## config.mk

```make
export PLATFORM = ihp-sg13g2
export DESIGN_NAME = clock_time_setter
export DESIGN_NICKNAME = d
export VERILOG_FILES = /design/src/rtl/clock_time_setter.sv
export SDC_FILE = /design/constraint.sdc
export NUM_CORES = 1
export LEC_CHECK = 0
export BUFFER_PORTS_ARGS = -buffer_cell sg13g2_buf_2
export CORE_UTILIZATION = 54
export CTS_CLUSTER_DIAMETER = 200
export DETAILED_ROUTE_END_ITERATION = 8
export PLACE_DENSITY = 0.78
export SLEW_MARGIN = 25
export SYNTH_ARGS = -nofsm -noshare
export SYNTH_HDL_FRONTEND = slang
export SYNTH_SLANG_ARGS = --single-unit
export TNS_END_PERCENT = 100
```

## constraint.sdc

```tcl
create_clock -name CLOCK_50 -period 1.05 [get_ports CLOCK_50]
set_input_delay 0.0525 -clock CLOCK_50 [delete_from_list [all_inputs] [get_ports CLOCK_50]]
set_output_delay 0.0525 -clock CLOCK_50 [all_outputs]
set_load 0.005 [all_outputs]
```

## src/rtl/clock_time_setter.sv

```systemverilog
// Time-setting front end for a BCD wall clock: debounced MODE/INC keys drive an edit FSM
// that captures the running time, lets the user step hours then minutes, and hands the result back.
module clock_time_setter #(
    parameter int unsigned DEBOUNCE_CYCLES = 1000000,
    parameter int unsigned BLINK_CYCLES    = 12500000
) (
    input  logic       CLOCK_50,
    input  logic       RESET_N,
    input  logic       KEY_MODE_N,
    input  logic       KEY_INC_N,
    input  logic [3:0] cur_hour_t,
    input  logic [3:0] cur_hour_u,
    input  logic [3:0] cur_min_t,
    input  logic [3:0] cur_min_u,
    output logic [3:0] set_hour_t,
    output logic [3:0] set_hour_u,
    output logic [3:0] set_min_t,
    output logic [3:0] set_min_u,
    output logic       load_valid,
    input  logic       load_ready,
    output logic       edit_hour,
    output logic       edit_min,
    output logic       blink,
    output logic [1:0] dbg_state_o
);

    // Handshake: the time on set_* transfers on a rising edge with load_valid && load_ready;
    // load_valid stays high and set_* stay frozen until that edge.
    typedef enum logic [1:0] {
        S_IDLE     = 2'd0,
        S_SET_HOUR = 2'd1,
        S_SET_MIN  = 2'd2,
        S_COMMIT   = 2'd3
    } state_t;

    localparam int unsigned DBW = $clog2(DEBOUNCE_CYCLES + 1);
    localparam int unsigned BLW = $clog2(BLINK_CYCLES + 1);
    localparam logic [DBW-1:0] DB_LAST = DBW'(DEBOUNCE_CYCLES - 1);
    localparam logic [BLW-1:0] BL_LAST = BLW'(BLINK_CYCLES - 1);

    // Key index 0 is MODE, index 1 is INC.
    logic [1:0]     sync1_q, sync2_q, db_q, db_d, db_prev_q, press;
    logic [DBW-1:0] db_cnt_q [2];
    logic [DBW-1:0] db_cnt_d [2];

    state_t         state_q, state_d;
    logic [3:0]     ht_q, hu_q, mt_q, mu_q, ht_d, hu_d, mt_d, mu_d;
    logic           blink_q, blink_d;
    logic [BLW-1:0] bl_cnt_q, bl_cnt_d;
    logic           hour_ok, min_ok, edit_d;

    always_ff @(posedge CLOCK_50 or negedge RESET_N) begin
        if (!RESET_N) begin
            sync1_q   <= 2'b11;
            sync2_q   <= 2'b11;
            db_q      <= 2'b11;
            db_prev_q <= 2'b11;
            for (int k = 0; k < 2; k++) db_cnt_q[k] <= '0;
        end else begin
            sync1_q   <= {KEY_INC_N, KEY_MODE_N};
            sync2_q   <= sync1_q;
            db_q      <= db_d;
            db_prev_q <= db_q;
            for (int k = 0; k < 2; k++) db_cnt_q[k] <= db_cnt_d[k];
        end
    end

    always_comb begin
        for (int k = 0; k < 2; k++) begin
            db_d[k]     = db_q[k];
            db_cnt_d[k] = '0;
            if (sync2_q[k] != db_q[k]) begin
                if (db_cnt_q[k] == DB_LAST) db_d[k] = sync2_q[k];
                else                        db_cnt_d[k] = db_cnt_q[k] + DBW'(1);
            end
        end
    end

    assign press = db_prev_q & ~db_q;

    assign hour_ok = ((cur_hour_t < 4'd2) && (cur_hour_u <= 4'd9)) ||
                     ((cur_hour_t == 4'd2) && (cur_hour_u <= 4'd3));
    assign min_ok  = (cur_min_t <= 4'd5) && (cur_min_u <= 4'd9);

    always_ff @(posedge CLOCK_50 or negedge RESET_N) begin
        if (!RESET_N) begin
            state_q  <= S_IDLE;
            ht_q     <= '0;
            hu_q     <= '0;
            mt_q     <= '0;
            mu_q     <= '0;
            blink_q  <= 1'b0;
            bl_cnt_q <= '0;
        end else begin
            state_q  <= state_d;
            ht_q     <= ht_d;
            hu_q     <= hu_d;
            mt_q     <= mt_d;
            mu_q     <= mu_d;
            blink_q  <= blink_d;
            bl_cnt_q <= bl_cnt_d;
        end
    end

    // MODE is tested before INC in each edit state, so a simultaneous INC is dropped.
    always_comb begin
        state_d = state_q;
        ht_d    = ht_q;
        hu_d    = hu_q;
        mt_d    = mt_q;
        mu_d    = mu_q;
        case (state_q)
            S_IDLE: begin
                if (press[0]) begin
                    state_d = S_SET_HOUR;
                    ht_d    = hour_ok ? cur_hour_t : 4'd0;
                    hu_d    = hour_ok ? cur_hour_u : 4'd0;
                    mt_d    = min_ok  ? cur_min_t  : 4'd0;
                    mu_d    = min_ok  ? cur_min_u  : 4'd0;
                end
            end
            S_SET_HOUR: begin
                if (press[0]) begin
                    state_d = S_SET_MIN;
                end else if (press[1]) begin
                    if ((ht_q == 4'd2) && (hu_q == 4'd3)) begin
                        ht_d = 4'd0;
                        hu_d = 4'd0;
                    end else if (hu_q == 4'd9) begin
                        ht_d = ht_q + 4'd1;
                        hu_d = 4'd0;
                    end else begin
                        hu_d = hu_q + 4'd1;
                    end
                end
            end
            S_SET_MIN: begin
                if (press[0]) begin
                    state_d = S_COMMIT;
                end else if (press[1]) begin
                    if ((mt_q == 4'd5) && (mu_q == 4'd9)) begin
                        mt_d = 4'd0;
                        mu_d = 4'd0;
                    end else if (mu_q == 4'd9) begin
                        mt_d = mt_q + 4'd1;
                        mu_d = 4'd0;
                    end else begin
                        mu_d = mu_q + 4'd1;
                    end
                end
            end
            S_COMMIT: begin
                if (load_ready) state_d = S_IDLE;
            end
            default: state_d = S_IDLE;
        endcase
    end

    // Blink restarts high on every entry into an edit field so the new field is visible at once.
    assign edit_d = (state_d == S_SET_HOUR) || (state_d == S_SET_MIN);

    always_comb begin
        blink_d  = 1'b0;
        bl_cnt_d = '0;
        if (edit_d) begin
            if (state_d != state_q) begin
                blink_d = 1'b1;
            end else if (bl_cnt_q == BL_LAST) begin
                blink_d = ~blink_q;
            end else begin
                blink_d  = blink_q;
                bl_cnt_d = bl_cnt_q + BLW'(1);
            end
        end
    end

    assign set_hour_t  = ht_q;
    assign set_hour_u  = hu_q;
    assign set_min_t   = mt_q;
    assign set_min_u   = mu_q;
    assign load_valid  = (state_q == S_COMMIT);
    assign edit_hour   = (state_q == S_SET_HOUR);
    assign edit_min    = (state_q == S_SET_MIN);
    assign blink       = blink_q;
    assign dbg_state_o = state_q;

endmodule

```

## ihp-sg13g2_excerpts/config.mk

```make
# Some lines of ihp-sg13g2/config.mk
# The design's config.mk overrides what is set with ?=.
export DONT_USE_CELLS += \
sg13g2_lgcp_1 \
sg13g2_sighold \
sg13g2_slgcp_1 \
sg13g2_dfrbp_2
export IO_PLACER_V ?= Metal2
export IO_PLACER_H ?= Metal3
export CORE_MARGIN ?= 17.5
export PLACE_DENSITY ?= 0.65
export MIN_ROUTING_LAYER    ?= Metal2
export MAX_ROUTING_LAYER    ?= Metal5
```

## ihp-sg13g2_excerpts/tech.lef

```lef
# Some lines of ihp-sg13g2/lef/sg13g2_tech.lef
LAYER Metal2
  TYPE ROUTING ;
  DIRECTION VERTICAL ;
  PITCH 0.48 ;
  WIDTH 0.20 ;
END Metal2
LAYER Metal3
  TYPE ROUTING ;
  DIRECTION HORIZONTAL ;
  PITCH 0.42 ;
  WIDTH 0.20 ;
END Metal3
LAYER Metal4
  TYPE ROUTING ;
  DIRECTION VERTICAL ;
  PITCH 0.48 ;
  WIDTH 0.20 ;
END Metal4
LAYER Metal5
  TYPE ROUTING ;
  DIRECTION HORIZONTAL ;
  PITCH 0.42 ;
  WIDTH 0.20 ;
END Metal5
# Some lines of ihp-sg13g2/lef/sg13g2_stdcell.lef
SITE CoreSite
  CLASS CORE ;
  SIZE 0.48 BY 3.78 ;
END CoreSite
```

## ihp-sg13g2_excerpts/setRC.tcl

```tcl
# Some lines of ihp-sg13g2/setRC.tcl
# kohm/um and pF/um, for estimates until the routed wires are extracted.
set_layer_rc -layer Metal2 -resistance 2.53519E-03 -capacitance 1.69121E-04
set_layer_rc -layer Metal3 -resistance 1.54329E-03 -capacitance 1.82832E-04
set_layer_rc -layer Metal4 -resistance 6.31424E-04 -capacitance 1.66454E-04
set_layer_rc -layer Metal5 -resistance 6.84051E-04 -capacitance 8.57431E-05
set_wire_rc -signal -resistance 2.07259E-03 -capacitance 1.73072E-04
set_wire_rc -clock -resistance 2.48603E-03 -capacitance 1.44812E-04
```

## ihp-sg13g2_excerpts/cells.lib

```liberty
/* Excerpt of the cell library that the flow read, with its values unchanged. It holds, for a
   selection of cell families, the type with the most instances after synthesis of run 1. Some cells
   of the worst setup path after layout of run 1 are included. Delay tables are given for some arcs
   of that path. Of an arc's conditions, only those that set its delay on the path are kept. The
   other tables are samples, cut to their first index points. Everything else is left out. */
/* ihp-sg13g2/lib/sg13g2_stdcell_typ_1p20V_25C.lib */
library (sg13g2_stdcell_typ_1p20V_25C) {
  delay_model : table_lookup;
  capacitive_load_unit (1,pf);
  leakage_power_unit : "1pW";
  time_unit : "1ns";
  voltage_unit : "1V";
  input_threshold_pct_fall : 50;
  input_threshold_pct_rise : 50;
  nom_temperature : 25;
  nom_voltage : 1.2;
  output_threshold_pct_fall : 50;
  output_threshold_pct_rise : 50;
  slew_lower_threshold_pct_fall : 20;
  slew_lower_threshold_pct_rise : 20;
  slew_upper_threshold_pct_fall : 80;
  slew_upper_threshold_pct_rise : 80;
  operating_conditions (sg13g2_stdcell_typ_1p20V_25C) {
    process : 1;
    temperature : 25;
    voltage : 1.2;
  }
  lu_table_template (TIMING_DELAY_7x7ds1) {
    variable_1 : input_net_transition;
    variable_2 : total_output_net_capacitance;
  }
  power_lut_template (passive_POWER_7x1ds1) {
    variable_1 : input_transition_time;
  }
  cell (sg13g2_buf_2) {
    area : 9.072;
    pin (X) {
      direction : "output";
      function : "A";
      timing () {
        related_pin : "A";
        timing_sense : positive_unate;
        timing_type : combinational;
        cell_fall (TIMING_DELAY_7x7ds1) {
          index_1 ("0.0186, 0.0966, 0.174, 0.3294, 0.6408, 1.263, 2.5074");
          index_2 ("0.001, 0.0468, 0.078, 0.1296, 0.216, 0.36, 0.6");
          values ( \
            "0.0610477, 0.122568, 0.157706, 0.215185, 0.311077, 0.470558, 0.736255", \
            "0.0973287, 0.160149, 0.195372, 0.252816, 0.348678, 0.508213, 0.773823", \
            "0.121182, 0.185907, 0.221283, 0.278717, 0.374545, 0.533945, 0.799671", \
            "0.154834, 0.224317, 0.259635, 0.317004, 0.4127, 0.572011, 0.837483", \
            "0.200369, 0.278554, 0.314848, 0.371552, 0.466412, 0.625818, 0.890958", \
            "0.25536, 0.348347, 0.386094, 0.442896, 0.537948, 0.696205, 0.961124", \
            "0.323575, 0.436744, 0.478766, 0.539276, 0.635419, 0.794093, 1.05872" \
          );
        }
      }
    }
    pin (A) {
      direction : "input";
      capacitance : 0.00261926;
    }
  }
  cell (sg13g2_dfrbpq_1) {
    area : 48.9888;
    cell_leakage_power : 510.516;
    pin (Q) {
      direction : "output";
      function : "IQ";
    }
    pin (CLK) {
      direction : "input";
      capacitance : 0.00276968;
      internal_power () {
        rise_power (passive_POWER_7x1ds1) {
          index_1 ("0.0186, 0.0966, 0.174");
          values ( \
            "0.0110468, 0.0106605, 0.0106869" \
          );
        }
      }
    }
    pin (D) {
      direction : "input";
      capacitance : 0.00141962;
    }
    pin (RESET_B) {
      direction : "input";
      capacitance : 0.00508666;
    }
    ff (IQ,IQN) {
      clear : "RESET_B'";
      clocked_on : "CLK";
      next_state : "D";
    }
  }
  cell (sg13g2_nand2_1) {
    area : 7.2576;
    cell_leakage_power : 81.2456;
    pin (Y) {
      direction : "output";
      function : "!(A*B)";
    }
    pin (A) {
      direction : "input";
      capacitance : 0.00288593;
    }
    pin (B) {
      direction : "input";
      capacitance : 0.00297812;
    }
  }
  cell (sg13g2_nor2_1) {
    area : 7.2576;
    cell_leakage_power : 82.9235;
    pin (Y) {
      direction : "output";
      function : "!(A+B)";
    }
    pin (A) {
      direction : "input";
      capacitance : 0.00304068;
    }
    pin (B) {
      direction : "input";
      capacitance : 0.00291906;
    }
  }
  cell (sg13g2_xnor2_1) {
    area : 14.5152;
    cell_leakage_power : 194.767;
    pin (Y) {
      direction : "output";
      function : "!(A^B)";
    }
    pin (A) {
      direction : "input";
      capacitance : 0.00562179;
    }
    pin (B) {
      direction : "input";
      capacitance : 0.00508831;
    }
  }
  cell (sg13g2_xor2_1) {
    area : 14.5152;
    pin (X) {
      direction : "output";
      function : "(A^B)";
      timing () {
        related_pin : "B";
        timing_sense : positive_unate;
        timing_type : combinational;
        when : "!A";
        cell_fall (TIMING_DELAY_7x7ds1) {
          index_1 ("0.0186, 0.0966, 0.174, 0.3294, 0.6408, 1.263, 2.5074");
          index_2 ("0.001, 0.0234, 0.039, 0.0648, 0.108, 0.18, 0.3");
          values ( \
            "0.0809645, 0.141876, 0.177067, 0.234528, 0.330408, 0.490294, 0.756544", \
            "0.112178, 0.174534, 0.210026, 0.267472, 0.363279, 0.522967, 0.78912", \
            "0.133433, 0.197358, 0.233275, 0.290774, 0.386687, 0.546587, 0.812502", \
            "0.163567, 0.230612, 0.266597, 0.324382, 0.420676, 0.5805, 0.846538", \
            "0.203263, 0.277128, 0.313833, 0.37142, 0.467291, 0.6271, 0.893498", \
            "0.253888, 0.337879, 0.376417, 0.43392, 0.530161, 0.689753, 0.955462", \
            "0.313236, 0.417072, 0.460775, 0.52154, 0.618794, 0.779204, 1.04564" \
          );
        }
      }
    }
    pin (A) {
      direction : "input";
      capacitance : 0.00574527;
    }
    pin (B) {
      direction : "input";
      capacitance : 0.00513561;
    }
  }
}
```

After elaboration in Yosys (flattened, before gate mapping)

Cells that the tools add are included.

Add/subtract/negate cells: 7
$lt $le $gt $ge: 5
Equality and inequality tests: 25
Mux-type cells: 43
Bitwise logic cells: 3
Reduce and logical (&&, ||, !) cells: 16

Operators by type and width:

| operator              | number |
|---|---|
| $mux 4                | 24 |
| $mux 20               | 4 |
| $mux 24               | 3 |
| $add 20x1->20 const B | 2 |
| $eq 20x20->1 const B  | 2 |
| $pmux 4 s2            | 4 |
| $add 24x1->24 const B | 1 |
| $eq 24x24->1 const B  | 1 |
| $add 4x1->4 const B   | 4 |
| $eq 4x2->1 const B    | 3 |
| $reduce_and 5->1      | 2 |
| $ne 3x1->1 const B    | 3 |
| $eq 4x4->1 const B    | 2 |
| $le 4x4->1 const B    | 2 |
| $mux 2                | 4 |
| $pmux 2 s4            | 1 |
| $reduce_and 4->1      | 2 |
| $eq 2x2->1 const B    | 3 |
| $ne 2x2->1 const B    | 3 |
| $logic_and 1x1->1     | 5 |
| $eq 2x1->1 const B    | 2 |
| $eq 4x3->1 const B    | 1 |
| $le 4x2->1 const B    | 1 |
| $le 4x3->1 const B    | 1 |
| 12 further kinds      | 19 |

Flip-flop bits (word level): 91
Input bits: 21
Output and inout port bits: 22

Longest topological paths before layout

Gate-level depths: netlist of run 1.

Word-level depth: 7
Depth in mapped cells: 9

Least setup slack after synthesis of run 1

No wires, ideal clock.

Path type: flip-flop to flip-flop
From: register state_q[1] (netlist: dbg_state_o[1])
To: register ht_q[0] (netlist: set_hour_t[0])
Library setup time: 122 ps
Arrival: 992 ps
Data required time: 928 ps
Setup slack: -64 ps
Cell stages (with the launch flop): 9
Buffers on the path: 3
Period minus slack after synthesis: 1,114 ps
Path through: dfrbpq_1 > buf_16 > nand2b_2 > buf_8 > inv_8 > nand3_1 > a22oi_1 > buf_4 > mux2_1

Word-level cells in the longest chain between the ends: 3
Elaborated cells between the ends (all ways): 9
Those cells by class: eq/ne (5); mux (1); reduce/logical (3)

Ends and longest elaborated chain:

| element                                             | RTL line | source |
|---|---|---|
| from (decl)                                         | 46       | `state_t state_q, state_d;` |
| from (signal assigned)                              | 95       | `state_q <= state_d;` |
| $eq 2x1->1 or $logic_not 2->1 (tied branches)       | 112      | `case (state_q)` |
| $ne 3x1->1 (no source line) (tied with other cells) | n/a      |  |
| $reduce_and 5->1 (no source line)                   | n/a      |  |
| to (signal assigned)                                | 96       | `ht_q <= ht_d;` |
| to (decl)                                           | 47       | `logic [3:0] ht_q, hu_q, mt_q, mu_q, ht_d, hu_d, mt_d, mu_d;` |

Parallel ways exist; a longest one is shown, timed or not.
A chain may end at the register's enable or synchronous reset.

Final worst setup path of run 1

From: register bl_cnt_q[1]
To: register bl_cnt_q[14]

Word-level cells in the longest chain between the ends: 4
Elaborated cells between the ends (all ways): 5
Those cells by class: add/sub (1); eq/ne (1); mux (3)

Ends and longest elaborated chain:

| element                                       | RTL line | source |
|---|---|---|
| from (decl)                                   | 49       | `logic [BLW-1:0] bl_cnt_q, bl_cnt_d;` |
| from (signal assigned)                        | 101      | `bl_cnt_q <= bl_cnt_d;` |
| $add 24x1->24 or $eq 24x24->1 (tied branches) | 172, 168 |  |
| $mux 24 *                                     | 168      | `end else if (bl_cnt_q == BL_LAST) begin` |
| $mux 24 *                                     | 166      | `if (state_d != state_q) begin` |
| $mux 24 *                                     | 165      | `if (edit_d) begin` |
| named net bl_cnt_d[14]                        | 49       |  |

The timed path passes the listed nets; every way through them passes the cells marked *.

Cells and area after synthesis of run 1, for the excerpt's cell types

Instances and area:

| library cell                  | number | area (um^2) |
|---|---|---|
| dfrbpq_1                      | 91     | 4,458.0 |
| nor2_1                        | 87     | 631.4 |
| xnor2_1                       | 39     | 566.1 |
| nand2_1                       | 32     | 232.2 |
| xor2_1                        | 25     | 362.9 |
| buf_2                         | 7      | 63.5 |
| types not in the excerpt (30) | 230    | 2,469.0 |
| total                         | 511    | 8,783.1 |

Worst setup path after layout of run 1, arc by arc

With extracted wires. A load is pins plus wire; the timer also models wire resistance, so a delay can differ from the table's value at that load.

Path type: flip-flop to flip-flop
Launch clock arrival: 0.3437 ns

Arcs:

| library cell | pins   | edge in and out | input wire delay (ns) | input transition (ns) | fanout | load capacitance (pF) | cell delay (ns) | arrival at the output (ns) |
|---|---|---|---|---|---|---|---|---|
| dfrbpq_1     | CLK->Q | rise->rise      | 0.0000                | 0.0373                | 2      | 0.0076                | 0.1846          | 0.5284 |
| nand4_1      | D->Y   | rise->fall      | 0.0000                | 0.0411                | 1      | 0.0052                | 0.1239          | 0.6523 |
| buf_2        | A->X   | fall->fall      | 0.0001                | 0.0956                | 3      | 0.0159                | 0.1172          | 0.7696 |
| buf_2        | A->X   | fall->fall      | 0.0002                | 0.0381                | 3      | 0.0243                | 0.1015          | 0.8712 |
| nor2_2       | A->Y   | fall->rise      | 0.0002                | 0.0492                | 3      | 0.0151                | 0.0924          | 0.9639 |
| buf_2        | A->X   | rise->rise      | 0.0001                | 0.0799                | 1      | 0.0103                | 0.0998          | 1.0638 |
| nand3_1      | B->Y   | rise->fall      | 0.0002                | 0.0342                | 1      | 0.0058                | 0.0879          | 1.1519 |
| xor2_1       | B->X   | fall->fall      | 0.0000                | 0.0821                | 1      | 0.0054                | 0.1187          | 1.2707 |
| nor2_1       | B->Y   | fall->rise      | 0.0001                | 0.0608                | 1      | 0.0049                | 0.0722          | 1.3430 |

Arrival: 1.3430 ns
Data required time: 1.2599 ns
Setup slack: -0.0831 ns

==> results of run 1 <==
==> path summary, 6_finish.rpt <==
kind / start / to / slack [ns] / depth (start not counted)
worst max-delay path: bl_cnt_q[1]$_DFF_PN0_ / bl_cnt_q[14]$_DFF_PN0_ / -0.08 / 8
worst min-delay path: cur_hour_t[1] / set_hour_t[1]$_DFFE_PN0P_ / 0.05 / 4
worst max register to register: bl_cnt_q[1]$_DFF_PN0_ / bl_cnt_q[14]$_DFF_PN0_ / -0.08 / 8
worst min register to register: sync1_q[1]$_DFF_PN1_ / sync2_q[1]$_DFF_PN1_ / 0.19 / 0
max in group asynchronous: RESET_N / set_hour_u[0]$_DFFE_PN0P_ / 0.34 / 4
min in group asynchronous: RESET_N / db_cnt_q[1]$_DFF_PN0_ / 0.32 / 2
==> final cells by class <==
| cell class | instances | area, um^2 | area share |
|---|---|---|---|
| Clock inverter | 5 | 27.2 | 0.00240 |
| Timing Repair Buffer | 230 | 2210 | 0.195 |
| Inverter | 26 | 158 | 0.0139 |
| Clock buffer | 27 | 464 | 0.0410 |
| Multi-Input combinational cell | 365 | 3980 | 0.351 |
| Sequential cell | 91 | 4480 | 0.396 |
==> per-stage QoR <==
| stage | area [um^2] | total power [mW] |
|---|---|---|
| 6_report | 11300 | 7.39 |
| 5_1_grt | 11300 | 7.64 |
| 4_1_cts | 10800 | 7.36 |
| 3_5_place_dp | 9890 | 5.16 |
| 3_3_place_gp | 9890 | 5.15 |
| 2_1_floorplan | 8810 | 5.00 |
==> cell families (layout without fill, tap and decap cells) <==
group	Yosys count	in the layout	share of synthesized area
AO/OA/AOI/OAI	60	60	0.0687
XOR/XNOR	64	64	0.106
multiplexers	5	5	0.0103
AND/OR/NAND/NOR	236	236	0.244
buffers and inverters	55	288	0.0638
flip-flops	91	91	0.508
==> metal layers <==
metal   up-vias  GRT usage
Metal5        -          0
Metal4        0    0.00260
Metal3      156      0.115
Metal2     1956      0.230
Metal1     2249          -
==> state kept, by name, indices dropped and copies added, names as in the netlist <==
| signal | cells |
|---|---|
| db_q | 2 |
| set_hour_u | 4 |
| blink | 1 |
| db_prev_q | 2 |
| dbg_state_o | 2 |
| sync1_q | 2 |
| set_hour_t | 4 |
| set_min_u | 4 |
| set_min_t | 4 |
| sync2_q | 2 |
| bl_cnt_q | 24 |
| db_cnt_q | 40 |
==> power breakdown <==
group / switching [mW] / internal, mW
registers: 0.0276 / 4.71
logic: 0.238 / 0.233
clock network: 0.911 / 1.27
total: 1.18 / 6.22
==> what timing repair did <==
action | in CTS | in global routing
hold buffers | 16 | 0
setup endpoints to repair | 42 | 67
setup buffers | 11 | 24
resized for setup | 20 | 74
gates cloned | 0 | 0
hold endpoints to repair | 17 | 0
pin swaps | 33 | 53
==> synthesized netlist by cell type, types with 2 or more instances <==
master     n
a21o_1     5
a21oi_1   17
a21oi_2    2
a221oi_1   2
a22oi_1   11
and2_1     3
and3_1     6
and4_1    11
buf_1     10
buf_2      7
buf_4      4
buf_8      7
dfrbpq_1  91
inv_1     24
mux2_1     5
nand2_1   32
nand2b_1  10
nand2b_2   2
nand3_1   20
nand4_1   18
nor2_1    87
nor2b_1    9
nor3_1    15
nor3_2     2
nor4_1     7
nor4_2     3
o21ai_1   23
or2_1      5
or3_1      3
or4_1      2
xnor2_1   39
xor2_1    25
==> tightest hold or removal path: stages <==
cell     delay (ns)
buf_2          0.06
nand4_1        0.06
o21ai_1        0.07
a21o_1         0.12
==> metrics, run 1 <==
Syn Inst Count 511; io pins 43; post-place setup slack -0.0669 ns; Most common cell on crit path buf_2; Detailed Route Iter0 Violations 328; slew margin rel. 0.913; Initial Utilization 0.554; status finished with violations; Cell Pwr Density 653 mW/mm^2; CTS tree built; syn nets 532; sequential element share of the synthesized area 0.508; Post-synth top flop dfrbpq_1; # rows 33; Worst Skew 0.0118 ns; CTS Buf Count 17; setup TNS -1.07 ns; Synth cell types 36; WP buf/inv 3; fin crit period 1.13 ns; hold slack 0.0541 ns; H-tree depth 4; worst-path fanout max 3; Worst-Skew Late Latency 0.34 ns; number of port buffers 42; first-pass GRT wire length 25900 um; Slew Limit Fails 0; CTS clk-pin slew, worst paths 0.04 ns; RSZ-0062 raised after global routing true; max layer used Metal4; Max Cap Viol 0; Setup CP Type flop to flop; Synth Area per Inst between 15 and 20 um^2; Final WS setup -0.0831 ns; diode count 0; Synth top area share 0.508; die height 163 um; CP Capture Type flop; crit-path cells nand4_1, buf_2, buf_2, nor2_2, buf_2, nand3_1, xor2_1, nor2_1; Die Footprint ~0.026 mm^2; Metal2 Wirelength 9390 um; NumNets Final 752; Finished Layout Cells 744; DRC viols 0; synthesis-to-finish area growth 28.9%; final hold viol count 0; startpoint types flop; family with the most delay on the worst path simple AND/OR/NAND/NOR gates; vias per cell 5.86; fmax 883 MHz; Final period util 1.08; most common cell after layout, fill and taps aside buf_1; max-fanout violation count 1; Final Core Density 0.714; CP max stage delay 0.18 ns; synthesized cell area 0.00878 mm^2; slowest CP cell dfrbpq_1; Routed WL 16600 um; largest net degree at the start of global routing 17; Worst Hold Class input port to flop; worst vdd ir 9420 uV; CP required 1.26 ns; Die Width roughly 160 um; #FFs+latches synth slightly above 90; Num Clock Sinks 91; vias in the first global route 4304; commonest non-fill, non-tap cells in the layout buf_1 (133), dfrbpq_1 (77), nor2_1 (74), buf_2 (74), xnor2_1 (39); LEAKAGE around 370 nW; HPWL after detailed placement 11100 um; crit path DAT about 1.3 ns; Tapcells 0; share of cells above drive strength 1 0.241; GPL Wtd Cong about 0.46; largest area contributor in the netlist dfrbpq_1; main area contributors after synthesis dfrbpq_1 (51%), nor2_1 (7.2%), xnor2_1 (6.4%); clk buf depth 2; vias 4361; Metal3 wire len 6170 um; Ys Warns 1; # placed instances 661; Avg WL per Cell 22.3 um; actual slew at the worst max-slew pin 0.217 ns; failing checks max-fanout violations, negative setup slack; DRT Pass-1 Iters 4; GRT overflow 0; initial antenna violation count 0; fill count 690; WL Metal4 1060 um; total core area 0.0159 mm^2; clk root buf buf_4; Final setup viols 30; total track usage 0.0834; Final ANT Viol Nets 0
(Power assumes the default switching activity.)
==> run 2: changes to the inputs <==
Settings changed: CORE_UTILIZATION 54 to 55, PLACE_DENSITY 0.78 to 0.76.
Clock period 1.05 ns to 1.4 ns, I/O delays scaled along.
==> metrics, run 2 (synthesis gave the netlist of run 1 again) <==
total track usage 0.0718; diode count 0; HPWL after detailed placement around 9900 um; hold slack 0.0265 ns; Max Cap Viol 0; failing checks max-fanout violations; Metal3 wire len 5160 um; Finished Layout Cells 597; Routed WL 13100 um; CP Capture Type flop; design area 0.00969 mm^2; total power 5.29 mW; final hold viol count 0; vias per cell 6.20; synthesis-to-finish area growth 10.3%; status finished with violations; Num Clock Sinks 91; max-fanout violation count 1; Final setup viols 0; Slew Limit Fails 0; crit path DAT 1.48 ns; Initial Utilization 0.560; CTS Buf Count 17; Avg WL per Cell 21.9 um; WL Metal4 approximately 480 um; Die Width between 150 and 200 um; Detailed Route Iter0 Violations 230; io pins 43; largest net degree at the start of global routing 17; Reg with most FFs db_cnt_q; fmax 787 MHz; Final WS setup 0.129 ns; share of cells above drive strength 1 0.124; Resized cells post-CTS 0; Final period util 0.908; H-tree depth 4; CTS tree built; GPL Wtd Cong 0.459; CTS clk-pin slew, worst paths 0.03 ns; # placed instances 560; placed cell areas 0.00903 mm^2; worst vdd ir 7610 uV; Largest regs db_cnt_q x40, bl_cnt_q x24; Worst Hold Class input port to flop; Metal2 Wirelength 7410 um; fin crit period 1.27 ns; max reg flops 40; most common cell after layout, fill and taps aside dfrbpq_1; # rows 33; slew margin rel. 0.884; fill count 790; RSZ-0062 raised after global routing false; Cell Pwr Density 546 mW/mm^2; GRT overflow 0; vias 3699; Setup CP Type flop to flop; Final ANT Viol Nets 0; max layer used Metal5; die height 161 um; worst-path fanout max 6; clk buf depth 2; clk root buf buf_4; LEAKAGE 428 nW; Final Core Density 0.618; Tapcells 0; Worst-Skew Late Latency around 0.33 ns; NumNets Final 615; post-place setup slack 0.117 ns; Die Footprint 0.0260 mm^2; CP required 1.61 ns; Worst Skew roughly 0.0048 ns; vias in the first global route 3693; actual slew at the worst max-slew pin 0.292 ns; DRC viols 0; number of port buffers 42; total core area 0.0157 mm^2; startpoint types flop; initial antenna violation count 0; setup TNS 0 ns; commonest non-fill, non-tap cells in the layout dfrbpq_1 (91), nor2_1 (87), buf_2 (45); first-pass GRT wire length 22000 um; DRT Pass-1 Iters 4
run 2: cell types whose count changed in the layout (fill, tap and decap cells not counted), sizes merged:
| cell | before | now |
|---|---|---|
| dlygate4sd3 | 16 | 13 |
| buf | 241 | 97 |
run 2: critical path, cell delays in order, from the launching register on:
cell      delay, ns
dfrbpq_1       0.22
nand4_1        0.29
or3_1          0.30
nor4_2         0.17
xnor2_1        0.12
nor2_1         0.05
run 2: power breakdown:
part | switching [mW] | internal (mW)
clock network | 0.607 | 0.871
registers | 0.0322 | 3.53
logic | 0.138 | 0.114
run 2: cell type report:
type | count | area [um^2] | share of cell area
Clock buffer | 17 | 392 | 0.0404
Sequential cell | 91 | 4460 | 0.460
Multi-Input combinational cell | 365 | 3760 | 0.389
Clock inverter | 5 | 27.2 | 0.00281
Timing Repair Buffer | 93 | 891 | 0.0919
Inverter | 26 | 156 | 0.0161
run 2: path summary, 6_finish.rpt:
path	start	endpoint	slack, ns	cells after the start
max reg2reg	bl_cnt_q[0]$_DFF_PN0_	bl_cnt_q[20]$_DFF_PN0_	0.13	5
min	cur_min_t[0]	set_min_t[0]$_DFFE_PN0P_	0.03	4
max in group asynchronous	RESET_N	set_min_t[2]$_DFFE_PN0P_	0.58	4
min in group asynchronous	RESET_N	db_cnt_q[37]$_DFF_PN0_	0.30	2
max	bl_cnt_q[0]$_DFF_PN0_	bl_cnt_q[20]$_DFF_PN0_	0.13	5
min reg2reg	sync1_q[1]$_DFF_PN1_	sync2_q[1]$_DFF_PN1_	0.20	0
run 2: per-layer routing:
layer,GRT usage,vias up
Metal5,0,-
Metal4,0.000350,2
Metal3,0.100,95
Metal2,0.198,1632
Metal1,-,1970
run 2: what timing repair did:
item | CTS | global route
setup endpoints to repair | 0 | 3
hold buffers | 13 | 0
hold endpoints to repair | 15 | 0
setup buffers | 0 | 2
